$ cat src/rtl/mac_t_frame_loader.sv
// mac_t_frame_loader: accepts a byte stream of Ethernet frames and writes each
// frame into one of two FIFO pairs (normal or TTE). Frames shorter than MIN_LEN
// are zero-padded, frames longer than MAX_LEN are truncated. A pointer word
// holding the stored length follows the last data byte. All FIFO write-side
// outputs are registered.
module mac_t_frame_loader #(
   parameter int MIN_LEN = 60,
   parameter int MAX_LEN = 1514
) (
   input  logic        sys_clk,
   input  logic        rst_sys,
   input  logic        in_valid,
   output logic        in_ready,
   input  logic [7:0]  in_data,
   input  logic        in_sop,
   input  logic        in_eop,
   input  logic        in_tte,
   output logic        data_fifo_wr,
   output logic [7:0]  data_fifo_dout,
   input  logic [11:0] data_fifo_space,
   output logic        ptr_fifo_wr,
   output logic [15:0] ptr_fifo_dout,
   input  logic        ptr_fifo_full,
   output logic        tdata_fifo_wr,
   output logic [7:0]  tdata_fifo_dout,
   input  logic [11:0] tdata_fifo_space,
   output logic        tptr_fifo_wr,
   output logic [15:0] tptr_fifo_dout,
   input  logic        tptr_fifo_full,
   output logic [15:0] cnt_frame,
   output logic [15:0] cnt_trunc,
   output logic [15:0] cnt_pad,
   output logic [15:0] cnt_err
);

   typedef enum logic [4:0] {
      S_IDLE = 5'b00001,
      S_DATA = 5'b00010,
      S_PAD  = 5'b00100,
      S_DISC = 5'b01000,
      S_PTR  = 5'b10000
   } state_t;

   localparam logic [10:0] L_MIN   = MIN_LEN[10:0];
   localparam logic [10:0] L_MAX   = MAX_LEN[10:0];
   localparam logic [11:0] L_SPACE = MAX_LEN[11:0];

   state_t      r_state, w_nxt;
   logic [10:0] r_len, w_len_nxt, w_len_inc;
   logic        r_cls, w_cls_nxt;     // 1 = TTE path
   logic        r_trunc, w_trunc_nxt; // current frame hit MAX_LEN
   logic        r_wr, w_wr;
   logic [7:0]  r_dout, w_dout;
   logic        r_pwr, w_pwr;
   logic [15:0] r_pdout;
   logic [15:0] r_cnt_frame, r_cnt_trunc, r_cnt_pad, r_cnt_err;
   logic        w_inc_frame, w_inc_trunc, w_inc_pad, w_inc_err;
   logic        w_acc, w_room;

   assign in_ready  = (r_state == S_DATA) || (r_state == S_DISC);
   assign w_acc     = in_valid && in_ready;
   assign w_len_inc = r_len + 11'd1;
   // a whole worst-case frame must fit before a frame is started
   assign w_room    = in_tte ? ((tdata_fifo_space >= L_SPACE) && !tptr_fifo_full)
                             : ((data_fifo_space  >= L_SPACE) && !ptr_fifo_full);

   // next-state, write intents and counter events
   always_comb begin
      w_nxt       = r_state;
      w_len_nxt   = r_len;
      w_cls_nxt   = r_cls;
      w_trunc_nxt = r_trunc;
      w_wr        = 1'b0;
      w_dout      = 8'h00;
      w_pwr       = 1'b0;
      w_inc_frame = 1'b0;
      w_inc_trunc = 1'b0;
      w_inc_pad   = 1'b0;
      w_inc_err   = 1'b0;
      case (r_state)
         S_IDLE: begin
            if (in_valid) begin
               if (!in_sop) begin
                  w_nxt     = S_DISC;
                  w_inc_err = 1'b1;
               end else if (w_room) begin
                  w_cls_nxt = in_tte;
                  w_nxt     = S_DATA;
               end
            end
         end
         S_DATA: begin
            if (w_acc) begin
               w_wr      = 1'b1;
               w_dout    = in_data;
               w_len_nxt = w_len_inc;
               if (in_sop && (r_len != 11'd0)) w_inc_err = 1'b1;
               if (in_eop) begin
                  if (w_len_inc >= L_MIN) begin
                     w_nxt = S_PTR;
                  end else begin
                     w_nxt     = S_PAD;
                     w_inc_pad = 1'b1;
                  end
               end else if (w_len_inc == L_MAX) begin
                  w_nxt       = S_DISC;
                  w_trunc_nxt = 1'b1;
                  w_inc_trunc = 1'b1;
               end
            end
         end
         S_PAD: begin
            w_wr      = 1'b1;
            w_len_nxt = w_len_inc;
            if (w_len_inc == L_MIN) w_nxt = S_PTR;
         end
         S_DISC: begin
            if (w_acc && in_eop) w_nxt = r_trunc ? S_PTR : S_IDLE;
         end
         S_PTR: begin
            w_pwr       = 1'b1;
            w_inc_frame = 1'b1;
            w_len_nxt   = 11'd0;
            w_trunc_nxt = 1'b0;
            w_nxt       = S_IDLE;
         end
         default: w_nxt = S_IDLE;
      endcase
   end

   // state, registered FIFO writes and saturating counters
   always_ff @(posedge sys_clk) begin
      if (rst_sys) begin
         r_state     <= S_IDLE;
         r_len       <= 11'd0;
         r_cls       <= 1'b0;
         r_trunc     <= 1'b0;
         r_wr        <= 1'b0;
         r_dout      <= 8'h00;
         r_pwr       <= 1'b0;
         r_pdout     <= 16'h0000;
         r_cnt_frame <= 16'h0000;
         r_cnt_trunc <= 16'h0000;
         r_cnt_pad   <= 16'h0000;
         r_cnt_err   <= 16'h0000;
      end else begin
         r_state <= w_nxt;
         r_len   <= w_len_nxt;
         r_cls   <= w_cls_nxt;
         r_trunc <= w_trunc_nxt;
         r_wr    <= w_wr;
         r_dout  <= w_dout;
         r_pwr   <= w_pwr;
         if (w_pwr) r_pdout <= {5'b0, r_len};
         if (w_inc_frame && (r_cnt_frame != 16'hFFFF)) r_cnt_frame <= r_cnt_frame + 16'd1;
         if (w_inc_trunc && (r_cnt_trunc != 16'hFFFF)) r_cnt_trunc <= r_cnt_trunc + 16'd1;
         if (w_inc_pad   && (r_cnt_pad   != 16'hFFFF)) r_cnt_pad   <= r_cnt_pad   + 16'd1;
         if (w_inc_err   && (r_cnt_err   != 16'hFFFF)) r_cnt_err   <= r_cnt_err   + 16'd1;
      end
   end

   // r_cls is stable from frame start until the cycle after the ptr write
   assign data_fifo_wr    = r_wr  & ~r_cls;
   assign tdata_fifo_wr   = r_wr  &  r_cls;
   assign ptr_fifo_wr     = r_pwr & ~r_cls;
   assign tptr_fifo_wr    = r_pwr &  r_cls;
   assign data_fifo_dout  = r_dout;
   assign tdata_fifo_dout = r_dout;
   assign ptr_fifo_dout   = r_pdout;
   assign tptr_fifo_dout  = r_pdout;
   assign cnt_frame       = r_cnt_frame;
   assign cnt_trunc       = r_cnt_trunc;
   assign cnt_pad         = r_cnt_pad;
   assign cnt_err         = r_cnt_err;

endmodule

$ cat config.mk
export PLATFORM = ihp-sg13g2
export DESIGN_NAME = mac_t_frame_loader
export DESIGN_NICKNAME = d
export VERILOG_FILES = /design/src/rtl/mac_t_frame_loader.sv
export SDC_FILE = /design/constraint.sdc
export NUM_CORES = 1
export LEC_CHECK = 0
export ABC_AREA = 0
export BUFFER_PORTS_ARGS = -buffer_cell sg13g2_buf_2
export CORE_MARGIN = 35
export CORE_UTILIZATION = 59
export CTS_BUF_LIST = sg13g2_buf_16
export DETAILED_ROUTE_END_ITERATION = 8
export PLACE_DENSITY = 0.91
export RECOVER_POWER = 50
export SETUP_SLACK_MARGIN = 0.3
export SLEW_MARGIN = 20
export SYNTH_ARGS = -nofsm -noshare
export SYNTH_HDL_FRONTEND = slang
export SYNTH_SLANG_ARGS = --single-unit
$ cat constraint.sdc
create_clock -name sys_clk -period 3 [get_ports sys_clk]
set_input_delay 0.15 -clock sys_clk [delete_from_list [all_inputs] [get_ports sys_clk]]
set_output_delay 0.15 -clock sys_clk [all_outputs]
set_load 0.1 [all_outputs]
==> results of run 1 <==
==> metrics by stage <==
step                total power, uW  instance area, sq um  setup slack [ns]  hold WS (ns)
detailed placement             2210                 12200              1.10         0.302
CTS                            3460                 13000              1.10        0.0669
global route                   3540                 12800             0.909        0.0660
finish                         3450                 12800              1.08        0.0845
floorplan                      2180                 11400              1.26         0.237
global placement               2210                 12200              1.25         0.294
==> cell type report <==
class,count,share of cell area
Timing Repair Buffer,173,0.104
Tie cell,113,0.0640
Inverter,27,0.0115
Clock inverter,9,0.00382
Clock buffer,17,0.0602
Multi-Input combinational cell,465,0.363
Sequential cell,103,0.394
==> worst paths after layout <==
path / cells past startpoint / from / slack (ns) / to
worst min register to register: 2 / ptr_fifo_dout[8] / 0.31 / ptr_fifo_dout[8]
worst max-delay path: 8 / r_state[1] / 1.08 / cnt_trunc[9]
worst max register to register: 8 / r_state[1] / 1.08 / cnt_trunc[9]
worst min-delay path: 2 / in_data[6] / 0.08 / data_fifo_dout[6]
==> state kept, by name, summed over array words and instances (netlist names) <==
signal,cells
r_cls,1
cnt_err,16
r_trunc,1
cnt_frame,16
r_wr,1
r_pwr,1
data_fifo_dout,8
cnt_pad,16
cnt_trunc,16
r_state,5
ptr_fifo_dout,11
r_len,11
==> power groups by stage <==
stage               sequential [uW]  clock (uW)  combinational [uW]
finish                         1900        1230                 311
global route                   1900        1290                 339
CTS                            1900        1250                 305
detailed placement             1920           0                 295
global placement               1920           0                 287
floorplan                      1930           0                 250
==> metal layers <==
layer / share of wire / routed length [microns] / vias up
Metal1: - / - / 2670
Metal5: 0 / 0 / -
Metal2: 0.52 / 12700 / 2330
Metal4: 0.026 / 629 / 0
Metal3: 0.45 / 10900 / 128
==> logic make-up after synthesis <==
logic type | after synthesis | share of synthesized area
multiplexers | 8 | 0.0137
XOR/XNOR | 41 | 0.0563
AND/OR/NAND/NOR | 335 | 0.295
flip-flops | 103 | 0.477
other | 2 | 0.00137
buffers and inverters | 95 | 0.0812
AO/OA/AOI/OAI | 81 | 0.0752
==> worst register-to-register path, stage by stage (launching register included) <==
cell and delay [ns]:
sg13g2_dfrbpq_1 0.23, sg13g2_buf_1 0.16, sg13g2_nand2b_1 0.15, sg13g2_nor3_1 0.17
sg13g2_nand3_1 0.36, sg13g2_buf_1 0.25, sg13g2_nor4_1 0.27, sg13g2_xnor2_1 0.15
sg13g2_nor2_1 0.05
==> layout by cell type, fill, tap and decap left out, types with 4 or more instances in the layout <==
cell type / count
sg13g2_xor2_1: 15
sg13g2_o21ai_1: 24
sg13g2_nand4_1: 20
sg13g2_nor4_1: 9
sg13g2_nand3b_1: 6
sg13g2_dfrbpq_1: 103
sg13g2_nor3_1: 30
sg13g2_tiehi: 103
sg13g2_xnor2_1: 26
sg13g2_nor3_2: 5
sg13g2_tielo: 10
sg13g2_nand3_1: 27
sg13g2_or4_1: 6
sg13g2_and3_1: 4
sg13g2_and4_1: 15
sg13g2_buf_16: 17
sg13g2_nor2b_1: 21
sg13g2_nand2_1: 64
sg13g2_nor2_1: 75
sg13g2_a21o_1: 5
sg13g2_inv_1: 36
sg13g2_or2_1: 7
sg13g2_buf_2: 39
sg13g2_a221oi_1: 4
sg13g2_nand2b_1: 9
sg13g2_a21oi_1: 43
sg13g2_and2_1: 25
sg13g2_nor4_2: 6
sg13g2_buf_1: 134
sg13g2_mux2_1: 8
==> reports/metrics.sh, run 1 <==
RSZ_0062_RAISED_AFTER_GLOBAL_ROUTING='false'
CRITPATHARRIVALTIME_NS=2.01
FMAX_GHz=0.521
FINAL-SETUP-VIOL-COUNT=0
POST-ROUTE-PERIOD-UTIL=0.640
TIMING.CRITICAL_PATH.FANOUT_MAX=8
CRITPATHSLOWESTCELL='sg13g2_nand3_1'
WORST_IR_DROP_VDD_V=0.00305
POST-SYNTH-TOP-AREA-FRACTION=0.477
VIAS_PER_CELL=5.65
PORT-BUFFER-COUNT=144
FINAL_CELL_COUNT_NO_FILL=907
TIMING.SLEW.HEADROOM=0.810
YOSYSSEQAREASHARE=0.477
TOTALNEGATIVESETUPSLACK_NS=0
WORSTPATHBUFFERINVERTERCOUNT=2
PERIOD_MINUS_SLACK_NS=1.92
START_UTIL=0.616
YOSYSTOPAREACELL='sg13g2_dfrbpq_1'
POST_SYNTH_MOST_FREQUENT_CELLS='sg13g2_dfrbpq_1 (103), sg13g2_nor2_1 (75), sg13g2_nand2_1 (64), sg13g2_buf_1 (48), sg13g2_a21oi_1 (43)'
DIE_W_MICRONS=204
POWER_DENSITY_nW_PER_UM2=269
YS_WARN_COUNT=1
POST_SYNTH_NUM_CELL_TYPES=37
AREA.SEQUENTIAL_SQ_UM=5050
SYN-MEAN-INSTANCE-AREA_SQ_UM=15.9
CLKSINKCOUNT=103
PLACEABLECOREAREA_SQ_UM=17100
CELL_INTERNAL_PWR_uW=2810
LARGEST_NET_DEGREE_AT_THE_START_OF_GLOBAL_ROUTING=17
POSTCTSSETUPREPAIRBUFS=0
TOTAL_NUMBER_OF_PLACEMENT_ROWS=34
ROUTE.ANTENNA.REMAINING_NETS=0
CLK_PIN_SLEW_WORST_PATHS_NS=0.03
GROUTE.USAGE.OVERALL=0.0764
ROUTEDWLPERCELL_MICRONS=26.7
FAILED_CHECKS='max-fanout violations'
DIEAREA_SQ_UM=41600
ROUTABILITYCONGESTION=0.604
HOLD_VIOL_FINAL=0
DRIVE_GT1_FRAC=0.0805
GRTUSAGEMETAL4=0.000620
FLOW.AREA_GROWTH_FROM_SYNTHESIS_PCT=21.2
CRIT_CHAIN='buf_1 > nand2b_1 > nor3_1 > nand3_1 > buf_1 > nor4_1 > xnor2_1 > nor2_1'
METAL3_USAGE=0.121
SYNTH_AREA_LEADERS='sg13g2_dfrbpq_1 (48%), sg13g2_nor2_1 (5.1%), sg13g2_nand2_1 (4.4%), sg13g2_a21oi_1 (3.7%), sg13g2_xnor2_1 (3.6%)'
USE_METAL2=0.191
REQUIRED_TIME_OF_THE_CRITICAL_PATH_NS=3.09
FRACTION_OF_POWER_CONSUMED_BY_COMBINATIONAL_CELLS=0.090
GRT_ANTENNA_BEFORE_REPAIR=0
CTS_HTREE_LEVELS=4
WORSTHOLDPATHTYPE='in -> reg'
DEEPEST_CLOCK_PATH_BUFFER_COUNT=2
NNETSFINAL=940
GRT_PASS1_VIAS=5021
SW_FRAC_OF_TOTAL=0.185
CRITICAL_PATH.MOST_COMMON_CELL='sg13g2_buf_1'
GRT_OVERFLOW=0
DETAILEDPLACEMENTHPWL_MM=19.8
MULTIINPUTGATEAREA_SQ_UM=4650
CTSHOLDBUFFERS=0
POST_PLACEMENT_CELL_COUNT=881
SETUP.WORST_PATH.END_CLASS='flip-flop'
SWITCHING_POWER_uW=638
TIMING.CRITICAL_PATH.SLOWEST_CELL_DELAY_NS=0.36
NUM-FILL-CELLS=805
REMAINING_DRC_ERRORS=0
DESIGN.PORTCOUNT=157
POWER_FRAC_SEQ=0.552
WIRE_LENGTH_OF_THE_FIRST_GLOBAL_ROUTING_PASS_MM=36.5
CLOCK_TREE.ROOT_CELL='sg13g2_buf_16'
DIEHEIGHT_MICRONS=204
YS_DOMINANT_REG_CELL='sg13g2_dfrbpq_1'
SLEW_VIOLATIONS=0
WORST_SKEW_LATE_LATENCY_NS=0.22
CTS_RESIZED=0
SYNTH-SEQ-CELLS=103
WORSTMARGINPINSLEW_NS=0.476
DETAILEDROUTE.FIRSTPASSITERATIONCOUNT=4
SYN-CELL-AREA_SQ_UM=10600
MAX_CAP_VIOL_COUNT=0
FANOUT_VIOLATIONS=1
NUM_ANTENNA_CELLS=0
FINAL_UTIL=0.747
TOTAL_CTS_BUFFERS=17
CELLLEAKAGEPOWER_uW=0.333
STATUS='finished, violations left'
DR.FIRST_ITER.DRC_COUNT=259
BUSIEST_LAYER='Metal2'
SYNTHMOSTINSTANTIATEDCELL='sg13g2_dfrbpq_1'
FINALCLOCKSKEW_NS=0.00753
TAP_CELLS=0
SETUP.WORST_PATH.START_CLASS='flip-flop'
CLOCK_POWER_SHARE=0.357
FINALWIRELENGTH_MM=24.2
CTS_TREE='built'
TOTAL_VIA_COUNT_AFTER_DETAILED_ROUTING=5128
CRITICAL_PATH.TOP_DELAY_FAMILY='simple AND/OR/NAND/NOR gates'
SYN_INST=665
PATH_CLASS='reg -> reg'
Note: power is estimated with default switching activity, not from simulation.
==> run 2, diff against run 1 <==
--- a/config.mk
+++ b/config.mk
@@ -8,10 +8,10 @@
 export ABC_AREA = 0
 export BUFFER_PORTS_ARGS = -buffer_cell sg13g2_buf_2
 export CORE_MARGIN = 35
-export CORE_UTILIZATION = 59
+export CORE_UTILIZATION = 55
 export CTS_BUF_LIST = sg13g2_buf_16
 export DETAILED_ROUTE_END_ITERATION = 8
-export PLACE_DENSITY = 0.91
+export PLACE_DENSITY = 0.86
 export RECOVER_POWER = 50
 export SETUP_SLACK_MARGIN = 0.3
 export SLEW_MARGIN = 20
==> constraint.sdc (replaced) <==
create_clock -name sys_clk -period 1.8 [get_ports sys_clk]
set_input_delay 0.09 -clock sys_clk [delete_from_list [all_inputs] [get_ports sys_clk]]
set_output_delay 0.09 -clock sys_clk [all_outputs]
set_load 0.1 [all_outputs]
==> run 2 against run 1 <==
  * The flow still finishes with violations (max-fanout violations)
  * First-iteration DRC count grew 37%
  * Non-clock buffer count is 60 higher
  * Final area rose by 6.6%
  * Utilization decreased by 0.062 points
  * Global-route usage shrank 0.36 points
  * Critical path depth did not move
  * Largest cell class unchanged
==> reports/metrics.sh, run 2 (same netlist as run 1, synthesis figures left out) <==
CELLLEAKAGEPOWER_uW=0.368  # +10%
GRT_OVERFLOW=0  # unchanged
TOTALPOWERFINAL_uW=5910  # +71%
ROUTEDWLPERCELL_MICRONS=26.3  # -1.7%
POWER_DENSITY_nW_PER_UM2=433  # +61%
SLEW_VIOLATIONS=0  # unchanged
CRITICAL_PATH.MOST_COMMON_CELL='sg13g2_or3_1'
START_UTIL=0.578  # -0.0384
FMAX_GHz=0.651  # +25%
TOTAL_NUMBER_OF_PLACEMENT_ROWS=35  # +2.9%
FRACTION_OF_POWER_CONSUMED_BY_COMBINATIONAL_CELLS=0.108  # +0.018
DETAILEDROUTE.FIRSTPASSITERATIONCOUNT=4  # unchanged
FINAL-SETUP-VIOL-COUNT=0  # unchanged
DESIGN.PORTCOUNT=157  # unchanged
WORSTMARGINPINSLEW_NS=0.473  # -0.00296 ns
POST-ROUTE-PERIOD-UTIL=0.854  # +0.214
NUM_ANTENNA_CELLS=0  # unchanged
WORSTHOLDPATHTYPE='in -> reg'
LARGEST_NET_DEGREE_AT_THE_START_OF_GLOBAL_ROUTING=17  # unchanged
TIMING.CRITICAL_PATH.FANOUT_MAX=4  # -4
PORT-BUFFER-COUNT=144  # unchanged
GRT_PASS1_VIAS=5213  # +3.8%
CLOCK_TREE.ROOT_CELL='sg13g2_buf_16'
TOTALNEGATIVESETUPSLACK_NS=0  # unchanged
WORST_SKEW_LATE_LATENCY_NS=0.22  # about the same
WORSTPATHBUFFERINVERTERCOUNT=2  # unchanged
CTS_TREE='built'
SETUP.WORST_PATH.START_CLASS='flip-flop'
DR.FIRST_ITER.DRC_COUNT=355  # +37%
FINALWIRELENGTH_MM=25.6  # +5.5%
DETAILEDPLACEMENTHPWL_MM=19.8  # +0.45%
PERIOD_MINUS_SLACK_NS=1.54  # -0.382 ns
TAP_CELLS=0  # unchanged
NNETSFINAL=1000  # +6.4%
POST_PLACEMENT_CELL_COUNT=888  # +0.79%
REQUIRED_TIME_OF_THE_CRITICAL_PATH_NS=1.90  # -1.19 ns
TIMING.SLEW.HEADROOM=0.811  # +0.00118
CLK_PIN_SLEW_WORST_PATHS_NS=0.03  # about the same
ROUTE.ANTENNA.REMAINING_NETS=0  # unchanged
DEEPEST_CLOCK_PATH_BUFFER_COUNT=2  # unchanged
FAILED_CHECKS='max-fanout violations'
CRITICAL_PATH.TOP_DELAY_FAMILY='simple AND/OR/NAND/NOR gates'
CLKSINKCOUNT=103  # unchanged
DRIVE_GT1_FRAC=0.158  # +0.0778
TOTAL_CTS_BUFFERS=17  # unchanged
TOTAL_VIA_COUNT_AFTER_DETAILED_ROUTING=5464  # +6.6%
STATUS='finished, violations left'
SWITCHING_POWER_uW=1120  # +76%
FLOW.AREA_GROWTH_FROM_SYNTHESIS_PCT=29.1
WORST_IR_DROP_VDD_V=0.0216  # +610%
SETUP.WORST_PATH.END_CLASS='flip-flop'
SW_FRAC_OF_TOTAL=0.190  # +0.00471
DIE_W_MICRONS=209  # +2.3%
CRITPATHARRIVALTIME_NS=1.63  # -0.38 ns
VIAS_PER_CELL=5.62  # -0.68%
FINAL_COMMON_CELL='sg13g2_buf_1'
WIRE_LENGTH_OF_THE_FIRST_GLOBAL_ROUTING_PASS_MM=36.0  # -1.5%
PATH_CLASS='reg -> reg'
DIEHEIGHT_MICRONS=209  # +2.3%
CLOCK_POWER_SHARE=0.353  # -0.004
REMAINING_DRC_ERRORS=0  # unchanged
RSZ_0062_RAISED_AFTER_GLOBAL_ROUTING='true'
HOLD_VIOL_FINAL=0  # unchanged
MAX_CAP_VIOL_COUNT=0  # unchanged
TIMING.CRITICAL_PATH.SLOWEST_CELL_DELAY_NS=0.20  # -0.16 ns
FANOUT_VIOLATIONS=1  # unchanged
DIEAREA_SQ_UM=43500  # +4.7%
POWER_FRAC_SEQ=0.539  # -0.013
CELL_INTERNAL_PWR_uW=4790  # +70%
CRITPATHSLOWESTCELL='sg13g2_dfrbpq_1'
MOSTFREQUENTLAYOUTCELLS='sg13g2_buf_1 (170), sg13g2_tiehi (103), sg13g2_nor2_1 (73)'
FINALCLOCKSKEW_NS=0.0169  # +0.00936 ns
PLACEABLECOREAREA_SQ_UM=18300  # +6.6%
NUM-FILL-CELLS=843  # +4.7%
FINAL_CELL_COUNT_NO_FILL=973  # +7.3%
CRIT_CHAIN='or3_1 > buf_8 > or3_1 > o21ai_1 > nand3_1 > buf_1 > nor3_2 > mux2_1'
ROUTABILITYCONGESTION=0.622  # +3.0%
CTS_HTREE_LEVELS=4  # unchanged
GROUTE.USAGE.OVERALL=0.0728  # -0.00363
GRT_ANTENNA_BEFORE_REPAIR=0  # unchanged
[run 2: cell types whose count changed in the layout (fill, tap and decap cells not counted), moves of 7 or more]
| cell | before | now |
|---|---|---|
| sg13g2_nor3_2 | 5 | 12 |
| sg13g2_buf_1 | 134 | 170 |
| sg13g2_dfrbpq_1 | 103 | 56 |
| sg13g2_dfrbpq_2 | 0 | 47 |
| sg13g2_buf_2 | 39 | 50 |
| sg13g2_nor3_1 | 30 | 23 |
[run 2: per-stage QoR]
stage	setup WS (ns)	utilization	area (sq um)	hold slack (ns)
6_report	0.263	0.747	13700	0.0250
5_1_grt	0.208	0.747	13700	-0.00247
4_1_cts	0.284	0.727	13300	0.000626
3_5_place_dp	0.182	0.673	12300	0.244
3_3_place_gp	0.265	0.673	12300	0.242
2_1_floorplan	0.313	-	11500	0.177
[run 2: final cells by class]
type | count | area [sq um] | area share
inverter | 27 | 149 | 0.0109
clock buffer | 17 | 771 | 0.0565
sequential | 103 | 5130 | 0.376
multi-input combinational | 465 | 4760 | 0.348
tie | 113 | 820 | 0.0601
timing repair buffer | 233 | 1950 | 0.142
clock inverter | 15 | 81.6 | 0.00598
[run 2: path summary, 6_finish.rpt]
path,depth (start not counted),from,slack [ns],end
setup / recovery,8,r_state[0],0.26,cnt_err[5]
hold reg to reg,2,ptr_fifo_dout[8],0.31,ptr_fifo_dout[8]
setup reg to reg,8,r_state[0],0.26,cnt_err[5]
hold / removal,2,in_data[4],0.03,data_fifo_dout[4]
[run 2: metal layers]
metal	wire (microns)	part of all wire	global-route usage	up-vias
Metal2	12800	0.50	0.176	2472
Metal4	1180	0.046	0.00173	2
Metal5	1	0.000039	0	-
Metal3	11500	0.45	0.119	198
Metal1	-	-	-	2792
[run 2: power groups by stage]
stage	registers, uW	logic [uW]	clock network [uW]
final	3190	636	2090
after detailed placement	3210	502	0
after global routing	3190	692	2190
after floorplan	3230	419	0
after CTS	3180	518	2110
after global placement	3210	486	0
[run 2: worst register-to-register path: stages (launching register included)]
cell and delay (ns):
sg13g2_dfrbpq_1 0.20, sg13g2_or3_1 0.20, sg13g2_buf_8 0.11, sg13g2_or3_1 0.15
sg13g2_o21ai_1 0.18, sg13g2_nand3_1 0.16, sg13g2_buf_1 0.11, sg13g2_nor3_2 0.13
sg13g2_mux2_1 0.19
[run 2: repair_timing]
action | in CTS | in global routing
setup endpoints to repair | 31 | 54
hold buffers | 0 | 6
pin swaps | 8 | 33
setup buffers | 9 | 38
hold endpoints to repair | 0 | 6
gates resized for setup | 7 | 34
==> run 3, diff against run 2 <==
--- a/config.mk
+++ b/config.mk
@@ -11,6 +11,7 @@
 export CORE_UTILIZATION = 55
 export CTS_BUF_LIST = sg13g2_buf_16
 export DETAILED_ROUTE_END_ITERATION = 8
+export GPL_TIMING_DRIVEN = 0
 export PLACE_DENSITY = 0.86
 export RECOVER_POWER = 50
 export SETUP_SLACK_MARGIN = 0.3
==> run 3 against run 2 <==
  * First-iteration DRC count up 10%
  * Power up 3.9%
  * Wire length up 14%
  * The flow still finishes with violations (max-fanout violations)
  * Non-clock buffer count up 60
  * Flip-flop and latch count unchanged
  * Fmax down 6.4%
  * Sequential power about the same
  * Critical path depth up 3
  * Clock power about the same
  * Final area up 7.7%
==> reports/metrics.sh, run 3 (same netlist as run 1, synthesis figures left out) <==
STATUS='finished, violations left'
FAILED_CHECKS='max-fanout violations'
FINALWIRELENGTH_MM=29.2  # +14%
DETAILEDROUTE.FIRSTPASSITERATIONCOUNT=4  # unchanged
GRT_PASS1_VIAS=5518  # +5.9%
DR.FIRST_ITER.DRC_COUNT=391  # +10%
PERIOD_MINUS_SLACK_NS=1.64  # +0.106 ns
FLOW.AREA_GROWTH_FROM_SYNTHESIS_PCT=39.0
TOTAL_NUMBER_OF_PLACEMENT_ROWS=35  # unchanged
WIRE_LENGTH_OF_THE_FIRST_GLOBAL_ROUTING_PASS_MM=39.1  # +8.7%
POWER_DENSITY_nW_PER_UM2=418  # -3.5%
TIMING.CRITICAL_PATH.FANOUT_MAX=8  # +4
DIE_W_MICRONS=209  # unchanged
NNETSFINAL=1060  # +6.0%
CLKSINKCOUNT=103  # unchanged
GRT_ANTENNA_BEFORE_REPAIR=0  # unchanged
CLOCK_TREE.ROOT_CELL='sg13g2_buf_16'
HOLD_VIOL_FINAL=0  # unchanged
SWITCHING_POWER_uW=1200  # +7.2%
FINAL_COMMON_CELL='sg13g2_buf_1'
NUM_ANTENNA_CELLS=0  # unchanged
TOTALNEGATIVESETUPSLACK_NS=0  # unchanged
SETUP.WORST_PATH.START_CLASS='flip-flop'
CTS_HTREE_LEVELS=4  # unchanged
ROUTEDWLPERCELL_MICRONS=28.3  # +7.6%
MAX_CAP_VIOL_COUNT=0  # unchanged
ROUTABILITYCONGESTION=0.610  # -2.0%
PRECTSSETUPSLACK_NS=-0.0219  # -0.204 ns
FMAX_GHz=0.609  # -6.4%
PLACEABLECOREAREA_SQ_UM=18300  # unchanged
REQUIRED_TIME_OF_THE_CRITICAL_PATH_NS=1.88  # -0.02 ns
VIAS_PER_CELL=5.69  # +1.4%
DIEHEIGHT_MICRONS=209  # unchanged
WORST_SKEW_LATE_LATENCY_NS=0.22  # about the same
WORSTMARGINPINSLEW_NS=0.468  # -0.00514 ns
START_UTIL=0.578  # unchanged
DEEPEST_CLOCK_PATH_BUFFER_COUNT=2  # unchanged
WORST_IR_DROP_VDD_V=0.0104  # -52%
RSZ_0062_RAISED_AFTER_GLOBAL_ROUTING='true'
CTS_TREE='built'
MOSTFREQUENTLAYOUTCELLS='sg13g2_buf_1 (206), sg13g2_tiehi (103), sg13g2_nor2_1 (70)'
TIMING.SLEW.HEADROOM=0.813  # +0.00205
TOTAL_CTS_BUFFERS=17  # unchanged
NUM-FILL-CELLS=734  # -13%
SLEW_VIOLATIONS=0  # unchanged
TAP_CELLS=0  # unchanged
ROUTE.ANTENNA.REMAINING_NETS=0  # unchanged
CELLLEAKAGEPOWER_uW=0.332  # -9.7%
FINALCLOCKSKEW_NS=0.0134  # -0.00345 ns
POWER_FRAC_SEQ=0.517  # -0.022
FANOUT_VIOLATIONS=1  # unchanged
CLK_PIN_SLEW_WORST_PATHS_NS=0.03  # about the same
REMAINING_DRC_ERRORS=0  # unchanged
TIMING.REG2REG.WORST_PATH_DEPTH=11  # +3
GROUTE.USAGE.OVERALL=0.0805  # +0.00766
PORT-BUFFER-COUNT=144  # unchanged
CLOCK_POWER_SHARE=0.342  # -0.011
POST-ROUTE-PERIOD-UTIL=0.913  # +0.0587
SW_FRAC_OF_TOTAL=0.196  # +0.00595
TOTAL_VIA_COUNT_AFTER_DETAILED_ROUTING=5882  # +7.7%
LAYOUT_SETUP_WS_NS=0.157  # -0.106 ns
SETUP.WORST_PATH.END_CLASS='flip-flop'
WORSTHOLDPATHTYPE='in -> reg'
LARGEST_NET_DEGREE_AT_THE_START_OF_GLOBAL_ROUTING=17  # unchanged
WORST_HOLD_PATH.NUM_CELLS=2  # unchanged
CRITPATHARRIVALTIME_NS=1.72  # +0.09 ns
DETAILEDPLACEMENTHPWL_MM=20.4  # +3.0%
DRIVE_GT1_FRAC=0.199  # +0.0411
DESIGN.PORTCOUNT=157  # unchanged
CELL_INTERNAL_PWR_uW=4940  # +3.2%
GRT_OVERFLOW=0  # unchanged
FRACTION_OF_POWER_CONSUMED_BY_COMBINATIONAL_CELLS=0.141  # +0.033
DIEAREA_SQ_UM=43500  # unchanged
FINAL-SETUP-VIOL-COUNT=0  # unchanged
PATH_CLASS='reg -> reg'
## run 3: cell types whose count changed in the layout (fill, tap and decap cells not counted), sizes merged
cell	delta
buf	+65
dlygate4sd3	-5
## run 3: metal layers
| layer | up-vias | track usage | wire (microns) |
|---|---|---|---|
| Metal3 | 292 | 0.134 | 13000 |
| Metal2 | 2664 | 0.190 | 14300 |
| Metal4 | 6 | 0.00467 | 1850 |
| Metal5 | - | 0 | 20 |
| Metal1 | 2920 | - | - |
## run 3: repair_timing
item	CTS	global route
setup buffers	31	25
hold buffers	0	1
gates resized for setup	47	53
pin swaps	32	54
endpoints found under the hold margin	0	1
setup endpoints to repair	58	68
## run 3: power groups by stage
| stage | registers, uW | logic (uW) | clock network, uW |
|---|---|---|---|
| final | 3180 | 867 | 2100 |
| after global routing | 3180 | 919 | 2210 |
| after CTS | 3170 | 695 | 2110 |
| after detailed placement | 3200 | 592 | 0 |
| after global placement | 3200 | 562 | 0 |
| after floorplan | 3230 | 419 | 0 |
## run 3: worst paths after layout
path | slack (ns) | start | to
worst max-delay path | 0.16 | r_state[3] | cnt_err[15]
worst min register to register | 0.30 | ptr_fifo_dout[4] | ptr_fifo_dout[4]
worst min-delay path | 0.03 | in_data[0] | data_fifo_dout[0]
worst max register to register | 0.16 | r_state[3] | cnt_err[15]
## run 3: final cells by class
cell class / count / area [sq um] / area share
Timing Repair Buffer: 225 / 2060 / 0.140
Inverter: 27 / 149 / 0.0101
Buffer: 68 / 766 / 0.0521
Clock buffer: 17 / 771 / 0.0525
Sequential cell: 103 / 5130 / 0.349
Tie cell: 113 / 820 / 0.0558
Multi-Input combinational cell: 465 / 4920 / 0.335
Clock inverter: 15 / 81.6 / 0.00555
## run 3: stage by stage
step | cells | util | power, uW | hold slack, ns | instance area [sq um]
final | 1033 | 0.804 | 6140 | 0.0264 | 14700
after global routing | 1033 | 0.804 | 6300 | 0.0163 | 14700
after CTS | 1007 | 0.784 | 5980 | 0.0108 | 14300
after detailed placement | 944 | 0.707 | 3790 | 0.242 | 12900
after global placement | 920 | 0.698 | 3760 | 0.241 | 12800
after floorplan | 776 | - | 3650 | 0.177 | 11500
## run 3: worst max-delay path, stage by stage, from the launching register on
cell and delay, ns:
sg13g2_dfrbpq_1 0.17, sg13g2_buf_4 0.08, sg13g2_buf_8 0.08, sg13g2_or3_1 0.16, sg13g2_buf_8 0.09, sg13g2_or3_1 0.13, sg13g2_o21ai_1 0.16, sg13g2_buf_4 0.15
sg13g2_buf_8 0.08, sg13g2_nand4_1 0.15, sg13g2_or2_1 0.16, sg13g2_a21oi_2 0.08
